### src/rtl/ddr2_sdram_arb_pkg.sv
// ----------------------------------------------------------------------------
// ddr2_sdram_arb_pkg
// Shared types for the DDR2 local-port arbiter:
//   arb_state_e : arbiter FSM state (IDLE, WR_BURST)
//   arb_tag_t   : one outstanding-read record {port index, remaining beats}
//   clog2       : constant-friendly ceiling log2
// The tag fields are sized for the largest supported configuration
// (8 ports, SIZE_BITS up to 8) so one packed type serves every instance.
// ----------------------------------------------------------------------------
package ddr2_sdram_arb_pkg;

    typedef enum logic [0:0] {
        IDLE     = 1'b0,
        WR_BURST = 1'b1
    } arb_state_e;

    localparam int TAG_PORT_BITS = 3;
    localparam int TAG_CNT_BITS  = 8;

    typedef struct packed {
        logic [TAG_PORT_BITS-1:0] port;
        logic [TAG_CNT_BITS-1:0]  remaining;
    } arb_tag_t;

    function automatic int clog2(input int value);
        int r;
        r = 0;
        for (int i = 0; i < 31; i++) begin
            if ((1 << i) < value) r = i + 1;
        end
        return r;
    endfunction

endpackage

### src/rtl/ddr2_sdram_arb_tag_fifo.sv
// ----------------------------------------------------------------------------
// ddr2_sdram_arb_tag_fifo
// Synchronous FIFO of outstanding-read tags (DEPTH entries, power of 2, >= 2).
// The head entry's remaining-beat count can be decremented in place; the
// owner pops the entry on its last beat. Push and pop in the same cycle are
// both honoured, including when the FIFO is full.
// Ports:
//   clk, reset_n     : clock, asynchronous active-low reset
//   push, push_tag   : write a new tag
//   dec_head         : one read beat consumed from the head entry
//   pop              : retire the head entry
//   head             : current head tag
//   full, empty      : occupancy flags
// ----------------------------------------------------------------------------
module ddr2_sdram_arb_tag_fifo
    import ddr2_sdram_arb_pkg::*;
#(
    parameter int DEPTH = 8
) (
    input  logic     clk,
    input  logic     reset_n,
    input  logic     push,
    input  arb_tag_t push_tag,
    input  logic     dec_head,
    input  logic     pop,
    output arb_tag_t head,
    output logic     full,
    output logic     empty
);

    localparam int PTR_BITS = clog2(DEPTH);

    arb_tag_t            mem_q [DEPTH];
    logic [PTR_BITS-1:0] wr_ptr_q;
    logic [PTR_BITS-1:0] rd_ptr_q;
    logic [PTR_BITS:0]   count_q;
    logic                do_push;
    logic                do_pop;

    assign empty   = (count_q == '0);
    assign full    = (count_q == (PTR_BITS+1)'(DEPTH));
    assign do_pop  = pop & ~empty;
    // A full FIFO still takes a push when the head leaves in the same cycle.
    assign do_push = push & (~full | do_pop);
    assign head    = mem_q[rd_ptr_q];

    always_ff @(posedge clk or negedge reset_n) begin
        if (!reset_n) begin
            wr_ptr_q <= '0;
            rd_ptr_q <= '0;
            count_q  <= '0;
        end else begin
            if (do_push) wr_ptr_q <= wr_ptr_q + PTR_BITS'(1);
            if (do_pop)  rd_ptr_q <= rd_ptr_q + PTR_BITS'(1);
            if (do_push && !do_pop)      count_q <= count_q + (PTR_BITS+1)'(1);
            else if (do_pop && !do_push) count_q <= count_q - (PTR_BITS+1)'(1);
        end
    end

    // Storage needs no reset: entries are only read while counted valid.
    // A push never lands on the head slot while it is being decremented
    // (that needs empty, which blocks the decrement, or full, which forces a pop).
    always_ff @(posedge clk) begin
        if (dec_head && !do_pop && !empty)
            mem_q[rd_ptr_q].remaining <= mem_q[rd_ptr_q].remaining - TAG_CNT_BITS'(1);
        if (do_push)
            mem_q[wr_ptr_q] <= push_tag;
    end

endmodule

### src/rtl/ddr2_sdram_local_port_arbiter.sv
// ----------------------------------------------------------------------------
// ddr2_sdram_local_port_arbiter
// Round-robin front end for the DDR2 controller's native local interface.
// A granted write burst keeps the grant until all its beats are accepted;
// issued reads are tagged so returning beats are steered to their port.
// Ports:
//   clk, reset_n                     : clock, asynchronous active-low reset
//   port_read_req/write_req/burstbegin, port_addr, port_size, port_wdata,
//   port_be                          : flattened per-port requests
//   port_ready                       : per-port accept strobe
//   port_rdata, port_rdata_valid     : read data broadcast + one-hot owner
//   local_*                          : controller side
//   rd_underflow                     : sticky, read beat with nothing pending
//   dbg_state                        : arbiter FSM state for observation
// Handshake: a port's command/beat is transferred in any cycle where its
// port_ready bit is 1 (this equals local_ready while the port owns the
// local interface); all request and data signals are sampled in that cycle.
// ----------------------------------------------------------------------------
module ddr2_sdram_local_port_arbiter
    import ddr2_sdram_arb_pkg::*;
#(
    parameter int NUM_PORTS = 2,
    parameter int DATA_BITS = 64,
    parameter int ROW_BITS  = 13,
    parameter int BANK_BITS = 2,
    parameter int COL_BITS  = 10,
    parameter int SIZE_BITS = 2,
    parameter int TAG_DEPTH = 8,
    localparam int AW  = ROW_BITS + BANK_BITS + COL_BITS - 1,
    localparam int BEW = DATA_BITS / 8
) (
    input  logic                           clk,
    input  logic                           reset_n,
    input  logic [NUM_PORTS-1:0]           port_read_req,
    input  logic [NUM_PORTS-1:0]           port_write_req,
    input  logic [NUM_PORTS-1:0]           port_burstbegin,
    input  logic [NUM_PORTS*AW-1:0]        port_addr,
    input  logic [NUM_PORTS*SIZE_BITS-1:0] port_size,
    input  logic [NUM_PORTS*DATA_BITS-1:0] port_wdata,
    input  logic [NUM_PORTS*BEW-1:0]       port_be,
    output logic [NUM_PORTS-1:0]           port_ready,
    output logic [DATA_BITS-1:0]           port_rdata,
    output logic [NUM_PORTS-1:0]           port_rdata_valid,
    input  logic                           local_ready,
    input  logic                           local_init_done,
    input  logic                           local_rdata_valid,
    input  logic [DATA_BITS-1:0]           local_rdata,
    output logic                           local_read_req,
    output logic                           local_write_req,
    output logic                           local_burstbegin,
    output logic [ROW_BITS-1:0]            local_row_addr,
    output logic [BANK_BITS-1:0]           local_bank_addr,
    output logic [COL_BITS-2:0]            local_col_addr,
    output logic [SIZE_BITS-1:0]           local_size,
    output logic [DATA_BITS-1:0]           local_wdata,
    output logic [BEW-1:0]                 local_be,
    output logic                           rd_underflow,
    output arb_state_e                     dbg_state
);

    localparam int PW = (NUM_PORTS > 1) ? clog2(NUM_PORTS) : 1;

    arb_state_e           state_q;
    logic [PW-1:0]        ptr_q;
    logic [PW-1:0]        lat_q;
    logic [SIZE_BITS-1:0] beats_q;
    logic                 uf_q;

    logic [NUM_PORTS-1:0] eligible;
    logic                 gnt_valid;
    logic [PW-1:0]        gnt_idx;
    logic [PW-1:0]        sel_idx;
    logic                 gnt_is_wr;
    logic                 in_idle;
    logic                 path_active;
    logic                 beat_ok;
    logic [AW-1:0]        sel_addr;
    logic [SIZE_BITS-1:0] sel_size;
    logic [SIZE_BITS-1:0] eff_size;

    logic                 fifo_full;
    logic                 fifo_empty;
    logic                 fifo_push;
    logic                 fifo_pop;
    logic                 fifo_dec;
    logic                 read_room;
    arb_tag_t             head_tag;
    arb_tag_t             push_tag;

    function automatic logic [PW-1:0] next_port(input logic [PW-1:0] p);
        return (int'(p) == NUM_PORTS - 1) ? PW'(0) : p + PW'(1);
    endfunction

    // A read may go out when a slot is free now or the head retires this cycle.
    assign read_room = ~fifo_full | fifo_pop;
    assign eligible  = port_burstbegin &
                       (port_write_req | (port_read_req & {NUM_PORTS{read_room}}));

    // First eligible port at or after the priority pointer, wrapping.
    always_comb begin
        gnt_valid = 1'b0;
        gnt_idx   = '0;
        for (int k = 0; k < NUM_PORTS; k++) begin
            if (!gnt_valid && eligible[(int'(ptr_q) + k) % NUM_PORTS]) begin
                gnt_valid = 1'b1;
                gnt_idx   = PW'((int'(ptr_q) + k) % NUM_PORTS);
            end
        end
    end

    assign in_idle     = (state_q == IDLE);
    assign sel_idx     = in_idle ? gnt_idx : lat_q;
    assign gnt_is_wr   = port_write_req[gnt_idx];
    assign beat_ok     = local_init_done & local_ready;
    // reset_n gates the combinational outputs so they are quiet during reset.
    assign path_active = reset_n & local_init_done & (in_idle ? gnt_valid : 1'b1);

    assign local_read_req   = path_active & in_idle & ~gnt_is_wr;
    assign local_write_req  = path_active & (in_idle ? gnt_is_wr : port_write_req[lat_q]);
    assign local_burstbegin = path_active & in_idle;
    assign port_ready       = path_active ? (NUM_PORTS'(local_ready) << sel_idx) : '0;

    assign sel_addr        = port_addr[int'(sel_idx)*AW +: AW];
    assign local_row_addr  = sel_addr[AW-1 -: ROW_BITS];
    assign local_bank_addr = sel_addr[COL_BITS-1 +: BANK_BITS];
    assign local_col_addr  = sel_addr[COL_BITS-2:0];
    assign sel_size        = port_size[int'(sel_idx)*SIZE_BITS +: SIZE_BITS];
    assign eff_size        = (sel_size == '0) ? SIZE_BITS'(1) : sel_size;
    assign local_size      = eff_size;
    assign local_wdata     = port_wdata[int'(sel_idx)*DATA_BITS +: DATA_BITS];
    assign local_be        = port_be[int'(sel_idx)*BEW +: BEW];

    // Read return steering.
    assign fifo_dec         = local_rdata_valid & ~fifo_empty;
    assign fifo_pop         = fifo_dec & (head_tag.remaining <= TAG_CNT_BITS'(1));
    assign fifo_push        = local_read_req & local_ready;
    assign push_tag.port    = TAG_PORT_BITS'(gnt_idx);
    assign push_tag.remaining = TAG_CNT_BITS'(eff_size);
    assign port_rdata       = local_rdata;
    assign port_rdata_valid = (reset_n & fifo_dec) ? (NUM_PORTS'(1) << head_tag.port) : '0;
    assign rd_underflow     = uf_q;
    assign dbg_state        = state_q;

    ddr2_sdram_arb_tag_fifo #(
        .DEPTH (TAG_DEPTH)
    ) u_tag_fifo (
        .clk      (clk),
        .reset_n  (reset_n),
        .push     (fifo_push),
        .push_tag (push_tag),
        .dec_head (fifo_dec),
        .pop      (fifo_pop),
        .head     (head_tag),
        .full     (fifo_full),
        .empty    (fifo_empty)
    );

    always_ff @(posedge clk or negedge reset_n) begin
        if (!reset_n) begin
            state_q <= IDLE;
            ptr_q   <= '0;
            lat_q   <= '0;
            beats_q <= '0;
            uf_q    <= 1'b0;
        end else begin
            if (local_rdata_valid && fifo_empty) uf_q <= 1'b1;
            case (state_q)
                IDLE: begin
                    if (gnt_valid && beat_ok) begin
                        if (gnt_is_wr && eff_size != SIZE_BITS'(1)) begin
                            state_q <= WR_BURST;
                            lat_q   <= gnt_idx;
                            beats_q <= eff_size - SIZE_BITS'(1);
                        end else begin
                            ptr_q <= next_port(gnt_idx);
                        end
                    end
                end
                WR_BURST: begin
                    if (beat_ok && port_write_req[lat_q]) begin
                        beats_q <= beats_q - SIZE_BITS'(1);
                        if (beats_q == SIZE_BITS'(1)) begin
                            state_q <= IDLE;
                            ptr_q   <= next_port(lat_q);
                        end
                    end
                end
                default: state_q <= IDLE;
            endcase
        end
    end

endmodule

### config.mk
export PLATFORM = ihp-sg13g2
export DESIGN_NAME = ddr2_sdram_local_port_arbiter
export DESIGN_NICKNAME = d
export VERILOG_FILES = /design/src/rtl/ddr2_sdram_arb_pkg.sv /design/src/rtl/ddr2_sdram_arb_tag_fifo.sv /design/src/rtl/ddr2_sdram_local_port_arbiter.sv
export SDC_FILE = /design/constraint.sdc
export NUM_CORES = 1
export LEC_CHECK = 0
export ABC_CLOCK_PERIOD_IN_PS = 2500
export BUFFER_PORTS_ARGS = -buffer_cell sg13g2_buf_2
export CELL_PAD_IN_SITES_DETAIL_PLACEMENT = 0
export CELL_PAD_IN_SITES_GLOBAL_PLACEMENT = 1
export CORE_MARGIN = 20
export CORE_UTILIZATION = 35
export DETAILED_ROUTE_END_ITERATION = 12
export GPL_TIMING_DRIVEN = 0
export PLACE_DENSITY_LB_ADDON = 0.1
export SLEW_MARGIN = 10
export SYNTH_ARGS = -nofsm -noshare
export SYNTH_HDL_FRONTEND = slang
export SYNTH_SLANG_ARGS = --single-unit
### constraint.sdc
create_clock -name clk -period 2.5 [get_ports clk]
set_clock_uncertainty 0.05 [all_clocks]
set_input_delay 0.375 -clock clk [delete_from_list [all_inputs] [get_ports clk]]
set_output_delay 0.375 -clock clk [all_outputs]
set_load 0.02 [all_outputs]
# After elaboration in Yosys (flattened, before gate mapping)
# Memories as Yosys holds them, arrays and structs flattened.
# Index checks and enable logic that the tools add are counted.
[classes]
n_addsub = 10
n_mul = 1
n_lt_le_gt_ge = 5
n_eq_ne = 8
shift = 6
muxes = 41
bitwise_logic = 22
n_reduce_logical = 19
[op_table]
columns = ["op", "n"]
rows = [
  ["indexed part select 128 x 8 -> 64 bit", 1],
  ["indexed part select 48 x 7 -> 24 bit", 1],
  ["two-way mux 1 bit", 30],
  ["indexed part select 16 x 5 -> 8 bit", 1],
  ["AND 1 bit", 12],
  ["two-way mux 2 bit", 6],
  ["inequality test 2 x 1 -> 1 bit, second input constant", 5],
  ["logical AND 1 bit", 9],
  ["<= comparator 8 x 1 -> 1 bit, second input constant", 1],
  ["two-way mux 4 bit", 2],
  ["subtractor 8 x 1 -> 8 bit, second input constant", 1],
  ["adder 3 x 1 -> 3 bit, second input constant", 2],
  ["< comparator 1 x 2 -> 1 bit, second input constant", 3],
  ["AND reduction 3 bit", 2],
  ["adder 4 x 1 -> 4 bit, second input constant", 1],
  ["AND 2 bit", 2],
  ["equality test 4 bit, second input constant", 1],
  ["logical NOT 1 bit", 4],
  ["logical NOT 4 bit", 1],
  ["NOT 1 bit", 4],
  ["one-hot mux 1 bit (2 select lines)", 2],
  ["one-hot mux 2 bit (2 select lines)", 1],
  ["AND reduction 4 bit", 1],
  ["indexed part select 4 x 3 -> 2 bit", 1],
  ["other kinds (14)", 18],
]
[totals]
ff_bits = 16
ram_bits = 72
input_bits = 271
out_inout_bits = 171
wordCells = 121
mem_count = 1
[memory_table]
columns = ["name", "words", "word_bits", "rd", "rd_clocked_by_memory_dff", "write_ports", "line", "text"]
rows = [
  ["u_tag_fifo.mem_q", 8, 9, 1, 0, 2, "ddr2_sdram_arb_tag_fifo.sv:33", "arb_tag_t mem_q [DEPTH];"],
]

# Longest topological paths before layout
# Gate-level depths: netlist of the first run.
[depth]
depth_word = 24
mapped_depth = 15
ltp_nobuf = 9

# By module
# Synthesis of the first run repeated with hierarchy kept, for this count alone.
[unflattened]
hier_cells = 932
hier_area_um2 = 14774.2
[by_module_without_submodules]
columns = ["mod", "instances", "cells_per_inst", "area_per_inst_um2", "seq_area_each_um2"]
rows = [
  ["ddr2_sdram_arb_tag_fifo", 1, 668, 11336.0, 4800.9],
  ["ddr2_sdram_local_port_arbiter", 1, 264, 3438.2, 293.9],
]

# Worst setup path after synthesis of the first run
# Ideal clock, no wire load.
[synth_timing]
kind = "register to output"
from = "reg u_tag_fifo.rd_ptr_q[0]"
to = "out local_wdata[41]"
t_arrival_ns = 1.927
required_time_ns = 2.075
setup_slack_ns = 0.148
path_stages_with_launch = 15
path_buffers = 7
path_cell_list = "dfrbpq_1 > buf_8 > buf_16 > mux4_1 > mux2_2 > or4_1 > buf_1 > nor3_1 > a21oi_1 > a221oi_1 > buf_1 > buf_4 > buf_4 > buf_4 > mux2_1"
[synth_via]
elab_chain_cells = 15
[synth_lines]
columns = ["element", "line", "text"]
rows = [
  ["from (decl)", "ddr2_sdram_arb_tag_fifo.sv:35", "logic [PTR_BITS-1:0] rd_ptr_q;"],
  ["from (signal assigned)", "ddr2_sdram_arb_tag_fifo.sv:54", "if (do_pop) rd_ptr_q <= rd_ptr_q + PTR_BITS'(1);"],
  ["memory read (8 x 9 bit) (*)", "-", ""],
  ["<= comparator 8 x 1 -> 1 bit (*)", "ddr2_sdram_local_port_arbiter.sv:135", "assign fifo_pop = fifo_dec & (head_tag.remaining <= TAG_CNT_BITS'(1));"],
  ["AND 1 bit (*)", "ddr2_sdram_local_port_arbiter.sv:135", ""],
  ["bitwise OR 1 bit (*)", "ddr2_sdram_local_port_arbiter.sv:95", "assign read_room = ~fifo_full | fifo_pop;"],
  ["AND 2 bit (*)", "ddr2_sdram_local_port_arbiter.sv:97", "(port_write_req | (port_read_req & {NUM_PORTS{read_room}}));"],
  ["bitwise OR 2 bit (*)", "ddr2_sdram_local_port_arbiter.sv:97", ""],
  ["AND 2 bit (*)", "ddr2_sdram_local_port_arbiter.sv:96", "assign eligible = port_burstbegin &"],
  ["two-way mux 1 bit (not written as such) (2 in a row)", "ddr2_sdram_local_port_arbiter.sv:104", "if (!gnt_valid && eligible[(int'(ptr_q) + k) % NUM_PORTS]) begin"],
  ["two-way mux 1 bit", "ddr2_sdram_local_port_arbiter.sv:104", ""],
  ["logical NOT 1 bit", "ddr2_sdram_local_port_arbiter.sv:104", ""],
  ["logical AND 1 bit", "ddr2_sdram_local_port_arbiter.sv:104", ""],
  ["two-way mux 1 bit (*)", "ddr2_sdram_local_port_arbiter.sv:104", ""],
  ["two-way mux 1 bit (*)", "ddr2_sdram_local_port_arbiter.sv:112", "assign sel_idx = in_idle ? gnt_idx : lat_q;"],
  ["indexed part select 128 x 8 -> 64 bit (*)", "ddr2_sdram_local_port_arbiter.sv:130", "assign local_wdata = port_wdata[int'(sel_idx)*DATA_BITS +: DATA_BITS];"],
  ["to (decl)", "ddr2_sdram_local_port_arbiter.sv:55", "output logic [DATA_BITS-1:0] local_wdata,"],
]
# Mark *: on every way between the ends. The rest lies on a longest branch, timed or not. The select of a mux whose other input is x is not followed.

# Worst setup path in the final report of the first run
[layout_timing]
from = "reg u_tag_fifo.rd_ptr_q[2]"
to = "out local_col_addr[5]"
[layout_via]
elab_chain_cells = 16
[layout_lines]
columns = ["element", "line", "text"]
rows = [
  ["memory read (8 x 9 bit) (*)", "-", ""],
  ["<= comparator 8 x 1 -> 1 bit (*)", "ddr2_sdram_local_port_arbiter.sv:135", ""],
  ["AND 1 bit (*)", "ddr2_sdram_local_port_arbiter.sv:135", ""],
  ["bitwise OR 1 bit (*)", "ddr2_sdram_local_port_arbiter.sv:95", ""],
  ["AND 2 bit (*)", "ddr2_sdram_local_port_arbiter.sv:97", ""],
  ["bitwise OR 2 bit (*)", "ddr2_sdram_local_port_arbiter.sv:97", ""],
  ["AND 2 bit (*)", "ddr2_sdram_local_port_arbiter.sv:96", ""],
  ["two-way mux 1 bit (not written as such) (2 in a row)", "ddr2_sdram_local_port_arbiter.sv:104", ""],
  ["two-way mux 1 bit", "ddr2_sdram_local_port_arbiter.sv:104", ""],
  ["logical NOT 1 bit", "ddr2_sdram_local_port_arbiter.sv:104", ""],
  ["logical AND 1 bit", "ddr2_sdram_local_port_arbiter.sv:104", ""],
  ["two-way mux 1 bit (*)", "ddr2_sdram_local_port_arbiter.sv:104", ""],
  ["two-way mux 1 bit (*)", "ddr2_sdram_local_port_arbiter.sv:112", ""],
  ["multiplier 1 x 2 -> 3 bit (*)", "ddr2_sdram_local_port_arbiter.sv:123", "assign sel_addr = port_addr[int'(sel_idx)*AW +: AW];"],
  ["indexed part select 48 x 7 -> 24 bit (*)", "ddr2_sdram_local_port_arbiter.sv:123", ""],
  ["to (decl)", "ddr2_sdram_local_port_arbiter.sv:53", "output logic [COL_BITS-2:0] local_col_addr,"],
]
# Marks and branches as above.

==> flow_metrics.tcl, run 1 <==
set metrics [dict create \
    outcome "complete, but fails checks" \
    violations "max-fanout violations, negative setup slack" \
    tritoncts.num_buffers 17 \
    post_synth_most_frequent_cells "187 x mux2_1, 88 x dfrbpq_1, 86 x buf_1, 38 x nand2_1, 36 x and2_1" \
    die_area_mm2 0.0505 \
    yosys.area.top_type "dfrbpq_1" \
    power_report.internal_total_mw 8.10 \
    drc_errors 0 \
    path_buf_inv 10 \
    cp_data_required_time_ns 2.08 \
    setup_violations 114 \
    first_pass_iters 5 \
    final_total_power_mw 11.9 \
    yosysUniqueCellTypes 37 \
    critPathCaptureType "primary output" \
    cp_cell_sequence "buf_8 -> buf_16 -> mux4_1 -> mux2_2 -> or4_1 -> buf_2 -> nor3_2 -> a21oi_2 -> a221oi_1 -> buf_2 -> buf_8 -> buf_16 -> buf_1 -> buf_16 -> buf_8 -> mux2_1 -> buf_8" \
    crit_type "flip-flop to primary output" \
    syn-cell-area_mm2 0.0119 \
    regToRegSetupSlack_ns -0.37 \
    clock_sinks 88 \
    fin_crit_ns 2.92 \
    crit_path_max_incr_delay_ns 0.26 \
    worst_slack_after_detailed_placement_ns -1.44 \
    crit_arrival_ns 2.50 \
    tapcells_inserted 0 \
    power_switching_share 0.316 \
    leakage_power_nw 1020 \
    die-height_um 225 \
    synth_warnings 1 \
    io_buffer_count 376 \
    share_comb_of_total_power 0.633 \
    share_seq_of_total_power 0.246 \
    p_per_area_mw_per_mm2 577 \
    globalplace.congestion 0.759 \
    grt_start_max_net_pins 17 \
    clock_tree.buffer_depth 2 \
    grt_overflow 0 \
    floorplan.core_area_mm2 0.0334 \
    cell_class_contributing_the_biggest_share_of_worst_path_delay "buffers and inverters" \
    clkPwrFrac 0.122 \
    power.net_switching_mw 3.75 \
    via_count 7174 \
    hold_fails_final_rpt 0 \
    dp_hpwl_um 36800 \
    drt-vias-per-instance 5.43 \
    first_global_vias 7387 \
    final_net_count 1587 \
    floorplan.die.width_um 225 \
    grtUsageTotal 0.113 \
    min-delay-path-class "input port to flip-flop" \
    slowest_stage_cell_crit_path "or4_1" \
    cts_hold_buffers 0 \
    power.ir.vdd_worst_mv 9.93 \
    achievable-frequency_mhz 342 \
    antennaDiodeCount 0 \
    synth_area_per_cell_um2 17.2 \
    crit_path_frequent_cell "buf_8" \
    slew_headroom 0.822 \
    drt_iter0_drcs 363 \
    critical_path_peak_fanout 8 \
    drv_fanout 1 \
    avgRoutedWirePerCell_um 34.7 \
    core.rowCount 48 \
    detail-route-antenna-nets 0 \
    number_of_levels_in_the_clock_h_tree 4 \
    antenna_found_initial 0 \
    post-route-worst-setup-slack_ns -0.421 \
    portion_of_the_post_synthesis_area_used_by_sequential_elements 0.361 \
    yosys.cell_count.top_type "mux2_1" \
    clock_tree_from_tritoncts "done" \
    rsz_0062_raised_after_global_routing "yes" \
    min_period_over_period 1.17 \
    clkSlewWorstSetupHoldPaths_ns 0.03 \
    areaGrowthSynthToFinish_pct 72.2 \
    drive_above_1_share 0.425 \
    timing_max_transition_violations_final 0 \
    crit_path_start_kind "flip-flop" \
    drv_cap 0 \
    start_util 0.357 \
    cts_root_buf "buf_8" \
    route.final.wire_length_um 45800 \
    insertion_delay_ns 0.30 \
    post_synth_top_area_share 0.361 \
    synthFlopType "dfrbpq_1" \
    ioPinCount 442 \
    wire_length_of_the_first_global_routing_pass_um 61700 \
    ys_seq_elements 88 \
    synthCells 696 \
    synth_top_cells_by_area "dfrbpq_1 36%, mux2_1 28%, buf_1 5.2%" \
    tightest_slew_ns 0.447 \
]
## per-layer routing
metal   vias to the layer above  share of wire  wire (µm)  GRT usage
Metal1                     3626              -          -          -
Metal2                     3372           0.49      22500      0.253
Metal3                      170           0.48      21800      0.196
Metal4                        6          0.032       1450    0.00908
Metal5                        -         0.0015         68   0.000340
## layout by cell type (no fill, tap or decap), types with 12 or more instances in the layout
cell type / netlist / final
buf_1: 86 / 151
buf_8: 5 / 94
inv_1: 16 / 22
buf_4: 7 / 30
nor2b_1: 16 / 13
nor2_1: 27 / 20
dfrbpq_1: 88 / 86
nand2b_1: 15 / 15
xnor2_1: 14 / 14
buf_16: 1 / 46
tiehi: 1 / 72
buf_2: 17 / 342
mux2_1: 187 / 186
and2_1: 36 / 36
nand2_1: 38 / 31
nor2_2: 5 / 12
a21oi_1: 25 / 17
o21ai_1: 27 / 27
## area by class of cell
| class | instances | area [µm²] |
|---|---|---|
| timing repair buffer | 538 | 6940 |
| inverter | 16 | 94.3 |
| fill | 1706 | 12900 |
| tie | 72 | 523 |
| multi-input combinational | 475 | 6650 |
| clock buffer | 17 | 749 |
| sequential | 88 | 4310 |
| buffer | 108 | 1250 |
| clock inverter | 8 | 43.5 |
## worst reg2reg max path: stages, from the launching register on
cell      delay (ns)
dfrbpq_2        0.20
buf_8           0.08
buf_16          0.07
mux4_1          0.25
mux2_2          0.17
or4_1           0.27
nor3_2          0.13
a21o_1          0.14
a221oi_1        0.07
buf_2           0.12
buf_8           0.08
buf_16          0.08
buf_8           0.07
buf_8           0.07
buf_8           0.07
a21oi_2         0.07
buf_1           0.07
buf_1           0.06
buf_1           0.06
buf_1           0.07
buf_1           0.08
buf_1           0.06
buf_1           0.07
buf_1           0.07
buf_1           0.07
buf_2           0.08
mux2_1          0.09
## cells by family (layout without fill, tap and decap cells)
logic type,after synthesis,after routing,synth area share
muxes,199,199,0.321
and+or+nand+nor,185,185,0.139
buffers and inverters,132,687,0.0947
DFF,88,88,0.361
AOI/OAI and AO/OA,74,74,0.0630
xor gates and xnor gates,17,17,0.0207
other,1,72,0.000608
## flip-flops by register name (all words and copies together) (netlist names)
register	flops
u_tag_fifo.count_q	4
dbg_state	1
u_tag_fifo.wr_ptr_q	3
u_tag_fifo.rd_ptr_q	3
ptr_q	1
beats_q	2
rd_underflow	1
lat_q	1
u_tag_fifo.mem_q	72
## repair_timing
item | in CTS | in global routing
setup buffers | 55 | 72
gates resized for setup | 185 | 135
hold endpoints to repair | 0 | 0
pin swaps | 19 | 41
endpoints found under the setup margin | 187 | 178
## power groups by stage
| stage | logic, mW | registers (mW) | clock network (mW) |
|---|---|---|---|
| 2_1_floorplan | 3.41 | 2.87 | 0 |
| 3_3_place_gp | 4.84 | 2.92 | 0 |
| 3_5_place_dp | 4.93 | 2.93 | 0 |
| 4_1_cts | 6.40 | 2.91 | 1.46 |
| 5_1_grt | 7.89 | 2.96 | 1.51 |
| 6_report | 7.50 | 2.91 | 1.44 |
## per-stage QoR
stage               cell area (µm²)  TNS (ns)  std cells  hold WS [ns]   util
floorplan                     12500         0        767         0.212      -
global placement              15900    -14.71       1143         0.223  0.475
detailed placement            16100   -145.17       1181         0.227  0.483
CTS                           18900    -35.30       1258         0.212  0.564
global route                  20600    -56.37       1322         0.211  0.615
finish                        20600    -36.02       1322         0.231  0.615
## path summary, 6_finish.rpt
| path | depth (start not counted) | to | from |
|---|---|---|---|
| setup / recovery | 17 | local_col_addr[5] | u_tag_fifo.rd_ptr_q[2] |
| hold / removal | 2 | rd_underflow | local_rdata_valid |
| setup reg to reg | 26 | u_tag_fifo.mem_q[0][0] | u_tag_fifo.rd_ptr_q[2] |
| hold reg to reg | 1 | rd_underflow | rd_underflow |
| max in group asynchronous | 3 | u_tag_fifo.rd_ptr_q[0] | reset_n |
| min in group asynchronous | 2 | u_tag_fifo.wr_ptr_q[2] | reset_n |
(Power assumes the default switching activity.)
==> inputs of run 2 (changes only) <==
--- a/config.mk
+++ b/config.mk
@@ -10,11 +10,12 @@
 export CELL_PAD_IN_SITES_DETAIL_PLACEMENT = 0
 export CELL_PAD_IN_SITES_GLOBAL_PLACEMENT = 1
 export CORE_MARGIN = 20
-export CORE_UTILIZATION = 35
+export CORE_UTILIZATION = 37
 export DETAILED_ROUTE_END_ITERATION = 12
 export GPL_TIMING_DRIVEN = 0
 export PLACE_DENSITY_LB_ADDON = 0.1
 export SLEW_MARGIN = 10
 export SYNTH_ARGS = -nofsm -noshare
 export SYNTH_HDL_FRONTEND = slang
+export SYNTH_HIERARCHICAL = 1
 export SYNTH_SLANG_ARGS = --single-unit
==> flow_metrics.tcl, run 2 <==
set metrics [dict create \
    dp_hpwl_um 45900 \
    slowest_stage_cell_crit_path "mux4_1" \
    final_core_utilization 0.635 \
    yosys.cell_count.top_type "mux2_1" \
    drv_cap 0 \
    insertion_delay_ns 0.31 \
    synthFlopType "dfrbpq_1" \
    sequential_cell_area_mm2 0.00510 \
    via_count 9498 \
    clock_sinks 104 \
    synth_warnings 4 \
    areaGrowthSynthToFinish_pct 68.4 \
    layout_commonest_cell "buf_2" \
    yosysUniqueCellTypes 42 \
    drt-vias-per-instance 5.81 \
    fin_crit_ns 3.27 \
    start_util 0.377 \
    synth_area_per_cell_um2 15.9 \
    crit_path_max_incr_delay_ns 0.24 \
    min_period_over_period 1.31 \
    grt_start_max_net_pins 17 \
    ff2ff_path_depth 31 \
    p_per_area_mw_per_mm2 529 \
    post_synth_top_area_share 0.345 \
    first_pass_iters 5 \
    clkPwrFrac 0.117 \
    antenna_found_initial 0 \
    crit_path_frequent_cell "buf_16" \
    slew_headroom 0.739 \
    power.net_switching_mw 4.45 \
    clock_tree_from_tritoncts "done" \
    syn-cell-area_mm2 0.0148 \
    critical_path_peak_fanout 8 \
    achievable-frequency_mhz 306 \
    globalplace.congestion 0.688 \
    drc_errors 0 \
    outcome "complete, but fails checks" \
    area_share_of_and_or_nand_nor_cells_after_synthesis 0.233 \
    die-height_um 240 \
    layoutNonFillerInstCount 1636 \
    floorplan.die.width_um 240 \
    tightest_slew_ns 0.655 \
    tritoncts.num_buffers 17 \
    nFillCells 2033 \
    cts_hold_buffers 0 \
    share_seq_of_total_power 0.247 \
    final_net_count 1894 \
    portion_of_the_post_synthesis_area_used_by_sequential_elements 0.345 \
    drive_above_1_share 0.420 \
    cp_cell_sequence "buf_16 -> buf_16 -> buf_16 -> buf_16 -> buf_16 -> mux4_1 -> and2_1 -> a21oi_2 -> buf_8 -> inv_8 -> nor4_2 -> buf_2 -> nand4_1 -> a221oi_1 -> buf_2 -> a21oi_2 -> buf_8 -> buf_16 -> buf_4 -> buf_16 -> mux2_1 -> buf_8" \
    largest_register_ff_count 88 \
    synthesized_area_fraction_occupied_by_ao_oa_aoi_and_oai_cells 0.0904 \
    hold_fails_final_rpt 0 \
    number_of_levels_in_the_clock_h_tree 4 \
    io_buffer_count 377 \
    setup_violations 203 \
    grt_overflow 0 \
    crit_arrival_ns 2.84 \
    share_comb_of_total_power 0.637 \
    dominant_combinational_cell_family_by_area_after_synthesis "simple AND/OR/NAND/NOR gates" \
    ioPinCount 442 \
    antennaDiodeCount 0 \
    post_synth_most_frequent_cells "142 x mux2_1, 107 x buf_1, 104 x dfrbpq_1, 68 x nand2_1, 62 x nand4_1" \
    synth_top_cells_by_area "dfrbpq_1 34%, mux2_1 17%, buf_1 5.3%" \
    tapcells_inserted 0 \
    crit_path_start_kind "flip-flop" \
    top_regs "u_tag_fifo/mem_q: 88 flops, u_tag_fifo/count_q: 4 flops" \
    synthXorXnorAreaFrac 0.00884 \
    synth.area.mux_share 0.217 \
    power_switching_share 0.338 \
    post-place-cells 1471 \
    clock_tree.buffer_depth 2 \
    crit_type "flip-flop to primary output" \
    leakage_power_nw 1140 \
    clkSlewWorstSetupHoldPaths_ns 0.03 \
    grtUsageTotal 0.126 \
    synthCells 932 \
    critPathCaptureType "primary output" \
    detail-route-antenna-nets 0 \
    core.rowCount 52 \
    die_area_mm2 0.0575 \
    top_register "u_tag_fifo/mem_q" \
    floorplan.core_area_mm2 0.0392 \
    timing_max_transition_violations_final 0 \
    avgRoutedWirePerCell_um 35.4 \
    cts_root_buf "buf_8" \
    route.final.wire_length_um 57900 \
    min_delay_path_depth 2 \
    ys_seq_elements 104 \
    wire_length_of_the_first_global_routing_pass_um 79600 \
    final_total_power_mw 13.2 \
    yosys.area.top_type "dfrbpq_1" \
    drv_fanout 1 \
    first_global_vias 9354 \
    drt_iter0_drcs 514 \
    cp_data_required_time_ns 2.08 \
    rsz_0062_raised_after_global_routing "yes" \
    power_report.internal_total_mw 8.71 \
    post-route-worst-setup-slack_ns -0.769 \
    layout_common_cells "337 x buf_2, 213 x buf_1, 141 x buf_8, 102 x dfrbpq_1, 88 x tiehi" \
    min-delay-path-class "input port to flip-flop" \
    power.ir.vdd_worst_mv 11.8 \
    multiInputGateArea_mm2 0.00847 \
    violations "max-fanout violations, negative setup slack" \
]
-- run 2: cell count changes in the layout (fill, tap and decap cells not counted), moves of 21 or more --
cell / change
nand2_1: +21
nand4_1: +55
o21ai_1: +27
nand3_1: +35
buf_8: +47
mux2_2: +68
buf_1: +62
mux2_1: -113
-- run 2: worst paths after layout --
kind	from	endpoint	slack, ns
hold reg to reg	rd_underflow	rd_underflow	0.23
max in group asynchronous	reset_n	ptr_q	1.77
min in group asynchronous	reset_n	rd_underflow	0.34
setup reg to reg	u_tag_fifo/rd_ptr_q[1]	u_tag_fifo/mem_q[1][7]	-0.77
setup / recovery	u_tag_fifo/rd_ptr_q[1]	local_be[5]	-0.77
hold / removal	local_rdata_valid	rd_underflow	0.22
-- run 2: area by class of cell --
cell class	count	area share
plain buffers	144	0.0703
flip-flops and latches	104	0.205
tie cells	96	0.0280
clock buffers	24	0.0322
clock inverters	8	0.00175
inverters	19	0.00554
repair buffers	589	0.317
multi-input cells	652	0.341
-- run 2: metrics by stage --
stage	hold WS (ns)	setup TNS [ns]	cell area, µm²	setup WS [ns]
after floorplan	0.238	-2.98	15700	-0.118
after global placement	0.222	-133.75	19200	-1.09
after detailed placement	0.227	-467.46	19700	-2.87
after CTS	0.184	-132.20	23400	-0.808
after global routing	0.193	-156.65	24900	-0.890
final	0.215	-131.87	24900	-0.769
-- run 2: per-layer routing --
metal   GRT usage  routed length [µm]  up-vias
Metal1          -                   -     4701
Metal2      0.318               31200     4493
Metal3      0.192               24200      298
Metal4    0.00822                2510        6
Metal5          0                  44        -
-- run 2: critical path, delay by kind of cell, from the launching register on --
family	cells	cell delay [ns]
AOI/OAI and AO/OA	3	0.37
muxes	2	0.39
buffers and inverters	14	1.17
and+or+nand+nor	3	0.38
DFF	1	0.21
-- run 2: cell families after synthesis --
group | after synthesis
flip-flops | 104
AO/OA/AOI/OAI | 137
buffers and inverters | 174
AND/OR/NAND/NOR | 347
multiplexers | 159
XOR/XNOR | 9
other | 2
-- run 2: repair_timing --
action | CTS | global route
setup buffers | 75 | 97
pin swaps | 17 | 54
setup endpoints to repair | 208 | 205
endpoints found under the hold margin | 0 | 0
resized for setup | 272 | 170
-- run 2: power by group through the flow --
stage	clock (mW)	sequential (mW)	combinational, mW
4_1_cts	1.55	3.25	7.93
3_3_place_gp	0	3.26	5.84
3_5_place_dp	0	3.27	6.08
2_1_floorplan	0	3.20	4.17
6_report	1.53	3.25	8.38
5_1_grt	1.62	3.29	8.80
==> inputs of run 3 (changes only) <==
--- a/config.mk
+++ b/config.mk
@@ -5,7 +5,7 @@
 export SDC_FILE = /design/constraint.sdc
 export NUM_CORES = 1
 export LEC_CHECK = 0
-export ABC_CLOCK_PERIOD_IN_PS = 2500
+export ABC_CLOCK_PERIOD_IN_PS = 3050
 export BUFFER_PORTS_ARGS = -buffer_cell sg13g2_buf_2
 export CELL_PAD_IN_SITES_DETAIL_PLACEMENT = 0
 export CELL_PAD_IN_SITES_GLOBAL_PLACEMENT = 1
@@ -14,7 +14,7 @@
 export DETAILED_ROUTE_END_ITERATION = 12
 export GPL_TIMING_DRIVEN = 0
 export PLACE_DENSITY_LB_ADDON = 0.1
-export SLEW_MARGIN = 10
+export SLEW_MARGIN = 40
 export SYNTH_ARGS = -nofsm -noshare
 export SYNTH_HDL_FRONTEND = slang
 export SYNTH_HIERARCHICAL = 1
==> constraint.sdc (replaced) <==
create_clock -name clk -period 3.05 [get_ports clk]
set_clock_uncertainty 0.05 [all_clocks]
set_input_delay 0.4575 -clock clk [delete_from_list [all_inputs] [get_ports clk]]
set_output_delay 0.4575 -clock clk [all_outputs]
set_load 0.02 [all_outputs]
==> flow_metrics.tcl, run 3 (same netlist as run 2, synthesis figures left out) <==
set metrics [dict create \
    crit_arrival_ns 2.77 \
    slowest_stage_cell_crit_path "dfrbpq_2" \
    top_register "u_tag_fifo/mem_q" \
    wire_length_of_the_first_global_routing_pass_um 77400 \
    dp_hpwl_um 45900 \
    globalplace.congestion 0.731 \
    cts_hold_buffers 0 \
    setup_tns_ns -20.16 \
    clock_tree.buffer_depth 2 \
    power.ir.vdd_worst_mv 10.1 \
    drv_cap 0 \
    route.final.wire_length_um 56800 \
    layout_commonest_cell "buf_2" \
    critical_path_peak_fanout 8 \
    p_per_area_mw_per_mm2 449 \
    tapcells_inserted 0 \
    top_regs "u_tag_fifo/mem_q: 88 flops, u_tag_fifo/count_q: 4 flops" \
    leakage_power_nw 1180 \
    crit_path_max_incr_delay_ns 0.21 \
    detail-route-antenna-nets 0 \
    violations "max-fanout violations, negative setup slack" \
    via_count 9333 \
    grtUsageTotal 0.124 \
    drt-vias-per-instance 5.84 \
    areaGrowthSynthToFinish_pct 61.4 \
    min_delay_path_depth 1 \
    wirelength_metal2_um 28500 \
    floorplan.core_area_mm2 0.0392 \
    achievable-frequency_mhz 305 \
    cp_cell_sequence "buf_16 -> buf_16 -> buf_16 -> buf_4 -> nand2b_1 -> nand3_1 -> a221oi_1 -> buf_4 -> inv_1 -> nor4_2 -> buf_8 -> nand4_1 -> a221oi_1 -> buf_2 -> a21oi_2 -> buf_8 -> buf_16 -> buf_16 -> buf_16 -> mux2_1 -> buf_8" \
    post-route-worst-setup-slack_ns -0.225 \
    ff2ff_path_depth 32 \
    min-delay-path-class "flip-flop to flip-flop" \
    first_pass_iters 4 \
    clkSlewWorstSetupHoldPaths_ns 0.03 \
    timing_max_transition_violations_final 0 \
    largest_register_ff_count 88 \
    critPathCaptureType "primary output" \
    min_period_over_period 1.07 \
    cts_root_buf "buf_8" \
    first_global_vias 9098 \
    start_util 0.377 \
    die_area_mm2 0.0575 \
    routed_metal4_length_um 2860 \
    drv_fanout 1 \
    io_buffer_count 377 \
    floorplan.die.width_um 240 \
    number_of_levels_in_the_clock_h_tree 4 \
    die-height_um 240 \
    hold_fails_final_rpt 0 \
    clock_sinks 104 \
    avgRoutedWirePerCell_um 35.6 \
    insertion_delay_ns 0.31 \
    detailroute.wirelength.metal3_um 25400 \
    layout_common_cells "327 x buf_2, 195 x buf_1, 141 x mux2_1, 137 x buf_8, 102 x dfrbpq_1" \
    cp_data_required_time_ns 2.54 \
    ioPinCount 442 \
    clock_tree_from_tritoncts "done" \
    slew_headroom 0.771 \
    crit_path_start_kind "flip-flop" \
    tritoncts.num_buffers 17 \
    final_net_count 1862 \
    grt_overflow 0 \
    outcome "complete, but fails checks" \
    rsz_0062_raised_after_global_routing "yes" \
    setup_violations 141 \
    grt_start_max_net_pins 17 \
    antenna_found_initial 0 \
    fin_crit_ns 3.28 \
    drt_iter0_drcs 522 \
    tightest_slew_ns 0.575 \
    crit_type "flip-flop to primary output" \
    nFillCells 2066 \
    core.rowCount 52 \
    drive_above_1_share 0.353 \
    drc_errors 0 \
    final_core_utilization 0.609 \
    crit_path_frequent_cell "buf_16" \
    antennaDiodeCount 0 \
]
-- run 3: changes by cell type in the layout (fill, tap and decap cells not counted), moves of 15 or more --
cell	previous run	this run
nand2_1	52	67
nand2_2	17	2
a21oi_1	32	49
buf_1	213	195
mux2_2	70	2
mux2_1	73	141
a21oi_2	24	7
-- run 3: timing repair --
| action | in CTS | in global routing |
|---|---|---|
| setup buffers | 45 | 69 |
| endpoints found under the setup margin | 208 | 194 |
| pin swaps | 13 | 13 |
| gates resized for setup | 275 | 80 |
-- run 3: layout make-up --
class | instances | area (µm²) | area share
repair buffers | 554 | 7170 | 0.301
inverters | 19 | 127 | 0.00533
flip-flops and latches | 104 | 5100 | 0.214
clock inverters | 8 | 43.5 | 0.00183
tie cells | 96 | 697 | 0.0292
plain buffers | 147 | 1780 | 0.0747
clock buffers | 17 | 749 | 0.0314
multi-input cells | 652 | 8180 | 0.343
-- run 3: worst paths after layout --
kind | startpoint | to | slack [ns]
setup / recovery | u_tag_fifo/rd_ptr_q[1] | local_wdata[31] | -0.23
hold / removal | rd_underflow | rd_underflow | 0.23
setup reg to reg | u_tag_fifo/rd_ptr_q[1] | u_tag_fifo/mem_q[7][7] | -0.12
hold reg to reg | rd_underflow | rd_underflow | 0.23
max in group asynchronous | reset_n | lat_q | 2.07
min in group asynchronous | reset_n | u_tag_fifo/wr_ptr_q[2] | 0.30
-- run 3: worst max-delay path: cells and delay by family (launching register included) --
kind | cells | cell delay [ns]
and+or+nand+nor | 4 | 0.46
muxes | 1 | 0.17
AOI/OAI and AO/OA | 3 | 0.42
DFF | 1 | 0.21
buffers and inverters | 13 | 1.18
-- run 3: layer usage --
metal,vias up,part of all wire,track usage
Metal2,4361,0.50,0.300
Metal1,4626,-,-
Metal4,5,0.050,0.00475
Metal5,-,0.00035,0
Metal3,341,0.45,0.202
-- run 3: through the flow --
stage / power [mW] / instances / area (µm²) / setup slack (ns) / hold WS [ns]
finish: 10.7 / 1597 / 23900 / -0.225 / 0.230
global route: 11.2 / 1597 / 23900 / -0.365 / 0.244
CTS: 10.3 / 1537 / 22700 / -0.294 / 0.234
detailed placement: 7.44 / 1471 / 19400 / -2.28 / 0.225
global placement: 7.27 / 1403 / 18900 / -1.02 / 0.223
floorplan: 5.87 / 1026 / 15500 / 0.0683 / 0.238
-- run 3: report_power, final --
part,switching (mW),internal [mW]
combinational,3.01,3.83
clock,0.420,0.794
sequential,0.166,2.49
total,3.60,7.12
